**config.mk**
```make
export PLATFORM = ihp-sg13g2
export DESIGN_NAME = bcp_sched
export DESIGN_NICKNAME = d
export VERILOG_FILES = /design/src/rtl/bcp_sched.sv
export SDC_FILE = /design/constraint.sdc
export NUM_CORES = 1
export LEC_CHECK = 0
export ABC_AREA = 1
export ABC_CLOCK_PERIOD_IN_PS = 3180
export BUFFER_PORTS_ARGS = -buffer_cell sg13g2_buf_2
export CELL_PAD_IN_SITES_DETAIL_PLACEMENT = 0
export CELL_PAD_IN_SITES_GLOBAL_PLACEMENT = 1
export CORE_ASPECT_RATIO = 0.7
export CORE_MARGIN = 18
export CORE_UTILIZATION = 47
export CTS_CLUSTER_SIZE = 5
export DETAILED_ROUTE_END_ITERATION = 6
export PLACE_DENSITY = 0.95
export RECOVER_POWER = 100
export SLEW_MARGIN = 20
export SYNTH_ARGS = -nofsm -noshare
export SYNTH_HDL_FRONTEND = slang
export SYNTH_SLANG_ARGS = --single-unit
```
**constraint.sdc**
```tcl
create_clock -name clk -period 3.18 [get_ports clk]
set_input_delay 0 -clock clk [delete_from_list [all_inputs] [get_ports clk]]
set_output_delay 0 -clock clk [all_outputs]
set_load 0.02 [all_outputs]
```
**src/rtl/bcp_sched.sv**
```systemverilog
// Pass sequencer for one BCP PE: pops a decision literal, streams the clause set through the PE, and routes
// each result to recirc, to the UCQ or drops it. A clause fires only when CLQ has data and UCQ/recirc have room.
module bcp_sched #(
   parameter int LIT_W = 8,
   parameter int CNT_W = 10
) (
   input  logic             clk,
   input  logic             rst_n,
   input  logic             start,
   input  logic [CNT_W-1:0] num_clauses,
   input  logic             ucq_empty,
   input  logic             ucq_full,
   input  logic [LIT_W-1:0] ucq_head,
   output logic             ucq_pop,
   output logic             ucq_push,
   output logic [LIT_W-1:0] ucq_push_lit,
   input  logic             clq_empty,
   output logic             clq_pop,
   input  logic             recirc_full,
   output logic             recirc_push,
   output logic [LIT_W-1:0] pe_lit,
   input  logic             pe_imply,
   input  logic [LIT_W-1:0] pe_imply_idx,
   input  logic             pe_done,
   input  logic             pe_conflict,
   output logic             busy,
   output logic             res_sat,
   output logic             res_conflict,
   output logic             res_quiet,
   output logic [CNT_W-1:0] pass_cnt
);

   localparam logic [CNT_W-1:0] CNT_ONE = {{(CNT_W-1){1'b0}}, 1'b1};
   localparam logic [CNT_W-1:0] CNT_MAX = {CNT_W{1'b1}};

   typedef enum logic [2:0] {
      IDLE,
      FETCH,
      STREAM,
      SAT,
      CONFLICT,
      QUIET
   } state_t;

   state_t           state;
   state_t           state_nxt;
   logic [LIT_W-1:0] pe_lit_nxt;
   logic [CNT_W-1:0] active;
   logic [CNT_W-1:0] active_nxt;
   logic [CNT_W-1:0] processed;
   logic [CNT_W-1:0] processed_nxt;
   logic [CNT_W-1:0] kept;
   logic [CNT_W-1:0] kept_nxt;
   logic [CNT_W-1:0] kept_inc;
   logic [CNT_W-1:0] pass_cnt_nxt;
   logic             res_sat_nxt;
   logic             res_conflict_nxt;
   logic             res_quiet_nxt;
   logic             fire;

   assign busy = (state == FETCH) || (state == STREAM);

   always_comb begin
      state_nxt        = state;
      pe_lit_nxt       = pe_lit;
      active_nxt       = active;
      processed_nxt    = processed;
      kept_nxt         = kept;
      kept_inc         = kept;
      pass_cnt_nxt     = pass_cnt;
      res_sat_nxt      = res_sat;
      res_conflict_nxt = res_conflict;
      res_quiet_nxt    = res_quiet;
      fire             = 1'b0;
      ucq_pop          = 1'b0;
      ucq_push         = 1'b0;
      ucq_push_lit     = '0;
      clq_pop          = 1'b0;
      recirc_push      = 1'b0;

      case (state)
         IDLE, SAT, CONFLICT, QUIET: begin
            if (start) begin
               res_sat_nxt      = 1'b0;
               res_conflict_nxt = 1'b0;
               res_quiet_nxt    = 1'b0;
               pass_cnt_nxt     = '0;
               active_nxt       = num_clauses;
               if (num_clauses == '0) begin
                  state_nxt   = SAT;
                  res_sat_nxt = 1'b1;
               end else begin
                  state_nxt = FETCH;
               end
            end
         end

         FETCH: begin
            if (active == '0) begin
               state_nxt   = SAT;
               res_sat_nxt = 1'b1;
            end else if (ucq_empty) begin
               state_nxt     = QUIET;
               res_quiet_nxt = 1'b1;
            end else begin
               ucq_pop       = 1'b1;
               pe_lit_nxt    = ucq_head;
               processed_nxt = '0;
               kept_nxt      = '0;
               state_nxt     = STREAM;
            end
         end

         STREAM: begin
            fire    = !clq_empty && !ucq_full && !recirc_full;
            clq_pop = fire;
            // A conflict ends the run outright, even on the last clause of a pass.
            if (fire && pe_conflict) begin
               state_nxt        = CONFLICT;
               res_conflict_nxt = 1'b1;
            end else if (fire) begin
               if (!pe_done) begin
                  if (pe_imply) begin
                     ucq_push     = 1'b1;
                     ucq_push_lit = pe_imply_idx;
                  end else begin
                     recirc_push = 1'b1;
                     kept_inc    = kept + CNT_ONE;
                  end
               end
               kept_nxt      = kept_inc;
               processed_nxt = processed + CNT_ONE;
               if (processed == active - CNT_ONE) begin
                  active_nxt = kept_inc;
                  if (pass_cnt != CNT_MAX) begin
                     pass_cnt_nxt = pass_cnt + CNT_ONE;
                  end
                  state_nxt = FETCH;
               end
            end
         end

         default: state_nxt = IDLE;
      endcase
   end

   always_ff @(posedge clk) begin
      if (!rst_n) begin
         state        <= IDLE;
         pe_lit       <= '0;
         pass_cnt     <= '0;
         active       <= '0;
         processed    <= '0;
         kept         <= '0;
         res_sat      <= 1'b0;
         res_conflict <= 1'b0;
         res_quiet    <= 1'b0;
      end else begin
         state        <= state_nxt;
         pe_lit       <= pe_lit_nxt;
         pass_cnt     <= pass_cnt_nxt;
         active       <= active_nxt;
         processed    <= processed_nxt;
         kept         <= kept_nxt;
         res_sat      <= res_sat_nxt;
         res_conflict <= res_conflict_nxt;
         res_quiet    <= res_quiet_nxt;
      end
   end

   a_no_push_pop: assert property (@(posedge clk) disable iff (!rst_n) !(ucq_push && ucq_pop));
   a_clq_pop_ok:  assert property (@(posedge clk) disable iff (!rst_n) clq_pop |-> !clq_empty);
   a_ucq_pop_ok:  assert property (@(posedge clk) disable iff (!rst_n) ucq_pop |-> !ucq_empty);

endmodule

```
==> results of run 1 <==
path summary, 6_finish.rpt:
check	cells after the start	from	to
worst max-delay path	14	active[1]	active[5]
worst min-delay path	3	rst_n	pass_cnt[2]
worst max register to register	14	active[1]	active[5]
worst min register to register	2	res_sat	res_sat
through the flow:
step,cell area (sq um),hold WS [ps]
final,7550,28.8
after global routing,7550,20.6
after CTS,7690,24.6
after detailed placement,7340,168
after global placement,7340,163
after floorplan,6780,64.5
registers in the layout (all words and copies together), names as in the netlist:
register      cells
active           10
kept             10
pass_cnt         10
pe_lit            8
processed        10
res_conflict      1
res_quiet         1
res_sat           1
state             3
area by class of cell:
class,instances,area share
Clock buffer,9,0.0281
Sequential cell,54,0.350
Clock inverter,2,0.00144
Inverter,71,0.0529
Tie cell,54,0.0519
Timing Repair Buffer,103,0.118
Multi-Input combinational cell,333,0.398
metal layers:
metal	routed length, um	vias up	global-route usage
Metal1	-	1811	-
Metal3	5310	60	0.117
Metal5	0	-	0
Metal2	6710	1469	0.185
Metal4	338	0	0.00158
where the power goes:
group | switching, W | internal, W
combinational | 0.000677 | 0.000418
sequential | 0.0000652 | 0.00115
clock | 0.000161 | 0.000210
total | 0.000903 | 0.00178
synthesized netlist by cell type:
| library cell | n |
|---|---|
| nand2_1 | 71 |
| and3_1 | 2 |
| buf_8 | 3 |
| nand4_1 | 11 |
| dfrbpq_1 | 54 |
| buf_4 | 5 |
| inv_2 | 9 |
| xnor2_1 | 7 |
| nand2b_1 | 1 |
| nor2b_1 | 17 |
| a21o_1 | 2 |
| inv_1 | 62 |
| nand3_1 | 20 |
| nor2_2 | 9 |
| nor2_1 | 49 |
| nand3b_1 | 3 |
| a21oi_2 | 1 |
| buf_2 | 4 |
| nor3_1 | 11 |
| a22oi_1 | 2 |
| nand2_2 | 20 |
| nor4_1 | 3 |
| a21oi_1 | 49 |
| tiehi | 1 |
| o21ai_1 | 31 |
| xor2_1 | 2 |
| nor2b_2 | 9 |
| nor3_2 | 12 |
| buf_1 | 10 |
| and2_1 | 1 |
worst max-delay path, delay by kind of cell (launching register included):
family	cells	cell delay, ps
and+or+nand+nor	12	1610
buffers and inverters	2	330
DFF	1	200
cell usage in the layout (no fill, tap or decap):
cell type / count
xor2_1: 2
buf_8: 9
a22oi_1: 2
buf_2: 37
and2_1: 1
nand2_1: 77
nor3_1: 17
and3_1: 2
nor2_1: 51
nand4_1: 11
nor2_2: 7
nand3b_1: 3
nor2b_1: 18
nand3_1: 20
inv_1: 66
nor4_1: 3
a21o_1: 2
xnor2_1: 7
dfrbpq_1: 54
nand2b_1: 1
inv_2: 7
a21oi_1: 50
nor2b_2: 8
buf_1: 58
o21ai_1: 31
nand2_2: 14
dlygate4sd3_1: 8
nor3_2: 6
tiehi: 54
cells by family (layout without fill, tap and decap cells):
group | count (synthesis) | count (layout) | share of synthesized area
compound gates | 85 | 85 | 0.123
simple gates | 239 | 239 | 0.339
flops | 54 | 54 | 0.414
xor+xnor | 9 | 9 | 0.0204
other cells | 1 | 54 | 0.00114
buf+inv | 93 | 185 | 0.102
what timing repair did:
action	4_1_cts	5_1_grt
hold buffers	8	0
resized for setup	0	0
setup buffers	0	0
hold endpoints to repair	8	0
==> metrics.txt, run 1 <==
Crit path largest cell delay 360 ps; reg-to-reg slack, setup 910 ps; Final nets 662; total die area 23400 sq um; Worst-path clk slew 30 ps; Syn Area/Cell 13.3 sq um; number of well taps 0; crit-path max FO 8; Clock Tree Buf Depth 2; Seq/Total Area, Yosys 0.414; # setup viols final 0; # Max-Cap Violations 0; Setup crit start kind flip-flop; Final min period 2270 ps; Fillers 774; Yosys reg bits 54; Setup WS pre-CTS 1100 ps; max-fanout violation count 0; largest net degree at the start of global routing 9; Max Slew Vio Count 0; Register Area 2650 sq um; RSZ-0062 raised after global routing no; Cell variety after synth 30; most used cell, CP nand2_1; Max Clk Rate 440 MHz; Syn Inst Count 481; total wire length 12400 um; area fraction of the dominant cell type after synthesis 0.414; clk root buf buf_8; Final Hold Violating Endpoints 0; power per cell area 355 nW/um^2; arrival time at the worst endpoint 2310 ps; relative slew slack 0.857; GRT Util Overall 0.0735; Starting Density 0.488; Vias/cell 5.34; CTS tree built; gp weighted congestion 0.527; core box area 13100 sq um; number of global-route vias before repair 3478; Die Ht 134 um; Skew-Pair Late Insertion Delay 180 ps; Cells after DPL 607; Non-Filler Instances 626; Final TNS setup 0 ps; Horiz. Die Dim 175 um; clock sinks 54; Worst Clk Skew 3.23 ps; Cell Chain, Critical Path nor2_1 -> nand4_1 -> nor3_1 -> nand4_1 -> nand2_2 -> nand2_1 -> nand2_1 -> nand3_1 -> nand2_1 -> nand2_1 -> inv_1 -> buf_1 -> nor2_1 -> nor3_1; Tightest Pin Transition 359 ps; worst path required time 3220 ps; worst min-delay path category in2reg; post-synth top area cell dfrbpq_1; H-tree Lvls 3; multi-input logic area 3000 sq um; layout cell share with drive strength beyond 1 0.141; initial antenna violation count 0; post-route setup slack 909 ps; global-route wire length before repair 20100 um; Slowest cell on crit path nand4_1; Crit Path Category reg2reg; synth top area cells dfrbpq_1 (41%), nand2_1 (8.1%), a21oi_1 (7.0%); DRC 0; num rows 25; Pleak 373 nW; antenna-violating nets left 0; fin crit share 0.714; VDD IR-drop max 6610 uV; Cell Area, Synth 6390 sq um; Finished Core Util 0.576; Pre-antenna DRT Iters 4; diode count 0; status finished clean; I/O Buffers 69; Syn-to-layout area delta 18.1%; Avg WL per Cell 19.7 um; Synth Warn # 1; total gr overflow 0; TritonCTS Buffers 9; Tot Pwr 0.00268 W; I/O pins 70; total number of vias 3340; Starting DRT DRC Count 180; Crit. End Element flip-flop; Detailed Place HPWL 10100 um
Note: power is estimated with default switching activity, not from simulation.
==> inputs of run 2 (changes only) <==
ABC_CLOCK_PERIOD_IN_PS = 2100   (was 3180)
CORE_UTILIZATION = 43   (was 47)
PLACE_DENSITY = 0.91   (was 0.95)
clock period = 2.1 ns   (was 3.18 ns; I/O delays follow)
==> metrics.txt, run 2 (synthesis gave the netlist of run 1 again) <==
Max Slew Vio Count 0 (unchanged); Hold Startpoint ucq_empty; diode count 0 (unchanged); CP top delay family simple AND/OR/NAND/NOR gates; total number of vias 3360 (+0.60%); I/O Buffers 69 (unchanged); TritonCTS Buffers 9 (unchanged); # Max-Cap Violations 0 (unchanged); number of well taps 0 (unchanged); Cell Chain, Critical Path nor2_2 -> nand4_1 -> nor3_2 -> nand4_1 -> buf_1 -> nand2b_1 -> nand2_1 -> nand3_1 -> buf_1 -> inv_2 -> buf_1 -> o21ai_1 -> a21oi_1; Worst Clk Skew 4.35 ps (+1.11 ps); GRT Util Overall 0.0702 (-0.00334); Crit path largest cell delay 210 ps (-150 ps); Clock Tree Buf Depth 2 (unchanged); antenna-violating nets left 0 (unchanged); hold slack final 36.7 ps (+7.95 ps); Final TNS setup 0 ps (unchanged); initial antenna violation count 0 (unchanged); core box area 14300 sq um (+9.0%); wl on Metal2 7080 um (+5.6%); total die area 25100 sq um (+7.1%); largest net degree at the start of global routing 9 (unchanged); Fillers 845 (+9.2%); Reg2Reg Launch Point active[1]; Cells after DPL 609 (+0.33%); Skew-Pair Late Insertion Delay 180 ps (about the same); layout cell share with drive strength beyond 1 0.186 (+0.0458); most used cell, CP buf_1; status finished clean; DRC 0 (unchanged); Max Clk Rate 512 MHz (+16%); total wire length 12900 um (+4.2%); Final nets 669 (+1.1%); Pleak 442 nW (+19%); crit-path max FO 7 (-1); Crit. End Element flip-flop; Die Ht 138 um (+3.3%); Pre-antenna DRT Iters 4 (unchanged); fin crit share 0.930 (+0.216); VDD IR-drop max 20000 uV (+200%); # setup viols final 0 (unchanged); CTS tree built; Setup crit start kind flip-flop; worst min-delay path category in2reg; Metal4 Wirelength 341 um (+0.89%); most frequent cells in the layout nand2_1 (71), inv_1 (64), dfrbpq_1 (54), tiehi (54), buf_1 (53); global-route wire length before repair 20600 um (+2.4%); worst setup path startpoint active[1]; Worst-path clk slew 30 ps (about the same); Vias/cell 5.31 (-0.51%); Avg WL per Cell 20.3 um (+3.1%); Starting Density 0.447 (-0.0404); Register Area 2650 sq um (unchanged); clk root buf buf_8; number of global-route vias before repair 3412 (-1.9%); relative slew slack 0.896 (+0.0388); Detailed Place HPWL 10300 um (+2.0%); clock sinks 54 (unchanged); routed wl Metal3 5450 um (+2.7%); H-tree Lvls 3 (unchanged); max-fanout violation count 0 (unchanged); Syn-to-layout area delta 20.7%; Final min period 1950 ps (-318 ps); total gr overflow 0 (unchanged); Starting DRT DRC Count 185 (+2.8%); Final Hold Violating Endpoints 0 (unchanged); Tightest Pin Transition 261 ps (-97.4 ps); num rows 26 (+4.0%); Non-Filler Instances 633 (+1.1%); Horiz. Die Dim 182 um (+3.6%); arrival time at the worst endpoint 2010 ps (-300 ps); worst path required time 2150 ps (-1070 ps); RSZ-0062 raised after global routing yes; power per cell area 541 nW/um^2 (+52%); I/O pins 70 (unchanged); most common cell after layout, fill and taps aside nand2_1; Crit Path Category reg2reg; Slowest cell on crit path dfrbpq_1; gp weighted congestion 0.521 (-0.99%); Critical path buffers and inverters 4 (+2); multi-input logic area 3090 sq um (+2.8%)
-- run 2: cell types whose count changed in the layout (fill, tap and decap cells not counted), moves of 5 or more --
cell | before | now
buf_2 | 37 | 48
buf_1 | 58 | 53
nor3_2 | 6 | 12
nand2_2 | 14 | 20
nand2_1 | 77 | 71
nor3_1 | 17 | 11
-- run 2: path summary, 6_finish.rpt --
| check | endpoint | slack (ps) | cells after the start |
|---|---|---|---|
| setup / recovery | kept[9] | 150 | 13 |
| hold reg to reg | res_sat | 300 | 2 |
| setup reg to reg | kept[9] | 150 | 13 |
| hold / removal | res_quiet | 40 | 3 |
-- run 2: timing repair --
action                                  in CTS  in global routing
endpoints found under the hold margin        8                  1
setup buffers                                1                  3
pin swaps                                    1                  2
resized for setup                            0                  1
endpoints found under the setup margin       8                 21
hold buffers                                 8                  1
-- run 2: where the power goes --
| group | total [W] | switching, W | internal (W) |
|---|---|---|---|
| clock network | 0.000576 | 0.000257 | 0.000319 |
| registers | 0.00184 | 0.000102 | 0.00174 |
| logic | 0.00176 | 0.00108 | 0.000682 |
| total | 0.00417 | 0.00144 | 0.00274 |
-- run 2: worst min-delay path, delay by kind of cell --
kind / cells / cell delay, ps
simple gates: 1 / 50
compound gates: 1 / 60
buf+inv: 1 / 70
-- run 2: metrics by stage --
step / utilization / total power [W] / setup slack, ps / cell area, sq um
floorplan: - / 0.00328 / 535 / 6780
global route: 0.540 / 0.00446 / -56.5 / 7720
finish: 0.540 / 0.00417 / 147 / 7720
CTS: 0.540 / 0.00420 / 146 / 7720
detailed placement: 0.515 / 0.00359 / 93.1 / 7360
global placement: 0.515 / 0.00354 / 307 / 7360
-- run 2: layout make-up --
class / instances / area share
multi-input cells: 333 / 0.400
flip-flops and latches: 54 / 0.343
repair buffers: 110 / 0.125
inverters: 71 / 0.0522
tie cells: 54 / 0.0508
clock buffers: 9 / 0.0275
clock inverters: 2 / 0.00141
-- run 2: metal layers --
metal / up-vias / track usage / share of wire
Metal1: 1831 / - / -
Metal2: 1462 / 0.182 / 0.55
Metal3: 64 / 0.108 / 0.42
Metal4: 3 / 0 / 0.026
Metal5: - / 0 / 0.00023
==> inputs of run 3 (changes only) <==
==> constraint.sdc (replaced) <==
create_clock -name clk -period 2.1 [get_ports clk]
set_input_delay 0.42 -clock clk [delete_from_list [all_inputs] [get_ports clk]]
set_output_delay 0.42 -clock clk [all_outputs]
set_load 0.02 [all_outputs]
==> metrics.txt, run 3 (synthesis gave the netlist of run 1 again) <==
Final nets 698 (+4.3%); diode count 0 (unchanged); Crit. End Element primary output; worst min-delay path category reg2reg; post-route setup slack 28.4 ps (-119 ps); most common cell after layout, fill and taps aside buf_1; Cells after DPL 615 (+0.99%); gp weighted congestion 0.520 (-0.29%); power per cell area 559 nW/um^2 (+3.4%); Starting DRT DRC Count 228 (+23%); DRC 0 (unchanged); relative slew slack 0.888 (-0.00754); most used cell, CP nor2_2; Finished Core Util 0.557 (+0.0173); VDD IR-drop max 8990 uV (-55%); total die area 25100 sq um (unchanged); I/O Buffers 69 (unchanged); Tightest Pin Transition 280 ps (+18.9 ps); Crit Path Category reg2out; clk root buf buf_8; GRT Util Overall 0.0703 (+0.000117); Int Power 0.00292 W (+6.5%); # setup viols final 0 (unchanged); Clock Tree Buf Depth 2 (unchanged); wl on Metal2 7320 um (+3.4%); Max Clk Rate 483 MHz (-5.7%); Worst-path clk slew 30 ps (about the same); Setup crit start kind flip-flop; Seq pwr share 0.414 (-0.027); H-tree Lvls 3 (unchanged); Avg WL per Cell 20.0 um (-1.6%); crit-path max FO 8 (+1); final std cell area, no fill 7970 sq um (+3.2%); TritonCTS Buffers 9 (unchanged); # Max-Cap Violations 0 (unchanged); Crit path largest cell delay 200 ps (about the same); Horiz. Die Dim 182 um (unchanged); routed wl Metal3 5570 um (+2.2%); total gr overflow 0 (unchanged); total wire length 13300 um (+2.9%); number of global-route vias before repair 3417 (+0.15%); dpl cell area 7400 sq um (+0.57%); Starting Density 0.447 (unchanged); clock sinks 54 (unchanged); status finished clean; Tot Pwr 0.00445 W (+6.7%); Skew-Pair Late Insertion Delay 180 ps (about the same); core box area 14300 sq um (unchanged); layout cell share with drive strength beyond 1 0.219 (+0.0326); CTS tree built; Psw 0.00154 W (+7.1%); initial antenna violation count 0 (unchanged); Pre-antenna DRT Iters 4 (unchanged); RSZ-0062 raised after global routing yes; Comb pwr share 0.456 (+0.035); Worst Clk Skew 3.30 ps (-1.04 ps); Setup WS pre-CTS 39.8 ps (-53.3 ps); number of well taps 0 (unchanged); Sw Share 0.345 (+0.00127); most frequent cells in the layout buf_1 (82), nand2_1 (69), inv_1 (59), tiehi (54), buf_2 (52); Max Slew Vio Count 0 (unchanged); max-fanout violation count 0 (unchanged); total number of vias 3487 (+3.8%); Slowest cell on crit path dfrbpq_2; Metal4 Wirelength 360 um (+5.6%); Final min period 2070 ps (+119 ps); # hold bufs at CTS 0 (-8); arrival time at the worst endpoint 1650 ps (-360 ps); Syn-to-layout area delta 24.6%; Vias/cell 5.27 (-0.77%); Die Ht 138 um (unchanged); antenna-violating nets left 0 (unchanged); Non-Filler Instances 662 (+4.6%); global-route wire length before repair 20800 um (+1.0%); Pleak 427 nW (-3.5%); num rows 26 (unchanged); worst path required time 1680 ps (-470 ps); Final Hold Violating Endpoints 0 (unchanged); Detailed Place HPWL 10400 um (+0.93%); Cell Chain, Critical Path inv_2 -> nor2_2 -> nand2_2 -> nand2_2 -> nor2_2 -> inv_2 -> nor2_2 -> nor2b_2 -> nand2_2 -> nor2_2 -> nor2_2 -> nand3_1 -> nor2_2 -> nand3_1 -> buf_4 -> nor2b_1 -> buf_2; I/O pins 70 (unchanged); clock group share of total power 0.129 (-0.009); largest net degree at the start of global routing 9 (unchanged); fin crit share 0.986 (+0.0565)
[run 3: power groups by stage]
stage	clock (W)	combinational, W	sequential, W
finish	0.000577	0.00203	0.00185
global route	0.000634	0.00225	0.00187
CTS	0.000593	0.00184	0.00185
detailed placement	0	0.00176	0.00186
global placement	0	0.00171	0.00185
floorplan	0	0.00139	0.00189
[run 3: final timing paths]
check / end / startpoint / slack [ps] / depth (start not counted)
hold / removal: res_quiet / res_quiet / 300 / 2
setup / recovery: ucq_push_lit[7] / state[1] / 30 / 17
hold reg to reg: res_quiet / res_quiet / 300 / 2
setup reg to reg: active[7] / state[1] / 90 / 25
[run 3: timing repair]
action,in CTS,in global routing
pin swaps,9,16
setup buffers,17,20
endpoints found under the setup margin,10,42
resized for setup,7,27
[run 3: worst max-delay path, delay by kind of cell (launching register included)]
kind | cells | cell delay (ps)
flip-flops | 1 | 200
buffers and inverters | 4 | 320
AND/OR/NAND/NOR | 13 | 970
[run 3: stage by stage]
| step | TNS (ps) | hold WS (ps) |
|---|---|---|
| final | 0 | 300 |
| after global placement | 0 | 285 |
| after detailed placement | 0 | 277 |
| after global routing | -1060 | 323 |
| after floorplan | 0 | 284 |
| after CTS | 0 | 286 |
[run 3: cell type report]
| type | count | area (sq um) |
|---|---|---|
| inverter | 71 | 415 |
| multi-input combinational | 333 | 3120 |
| sequential | 54 | 2650 |
| timing repair buffer | 139 | 1160 |
| clock buffer | 9 | 212 |
| clock inverter | 2 | 10.9 |
| tie | 54 | 392 |
| fill | 843 | 6330 |
[run 3: layer usage]
layer   global-route usage  share of wire  vias up
Metal1                   -              -     1884
Metal3               0.112           0.42       72
Metal5                   0              0        -
Metal4            0.000539          0.027        0
Metal2               0.177           0.55     1531
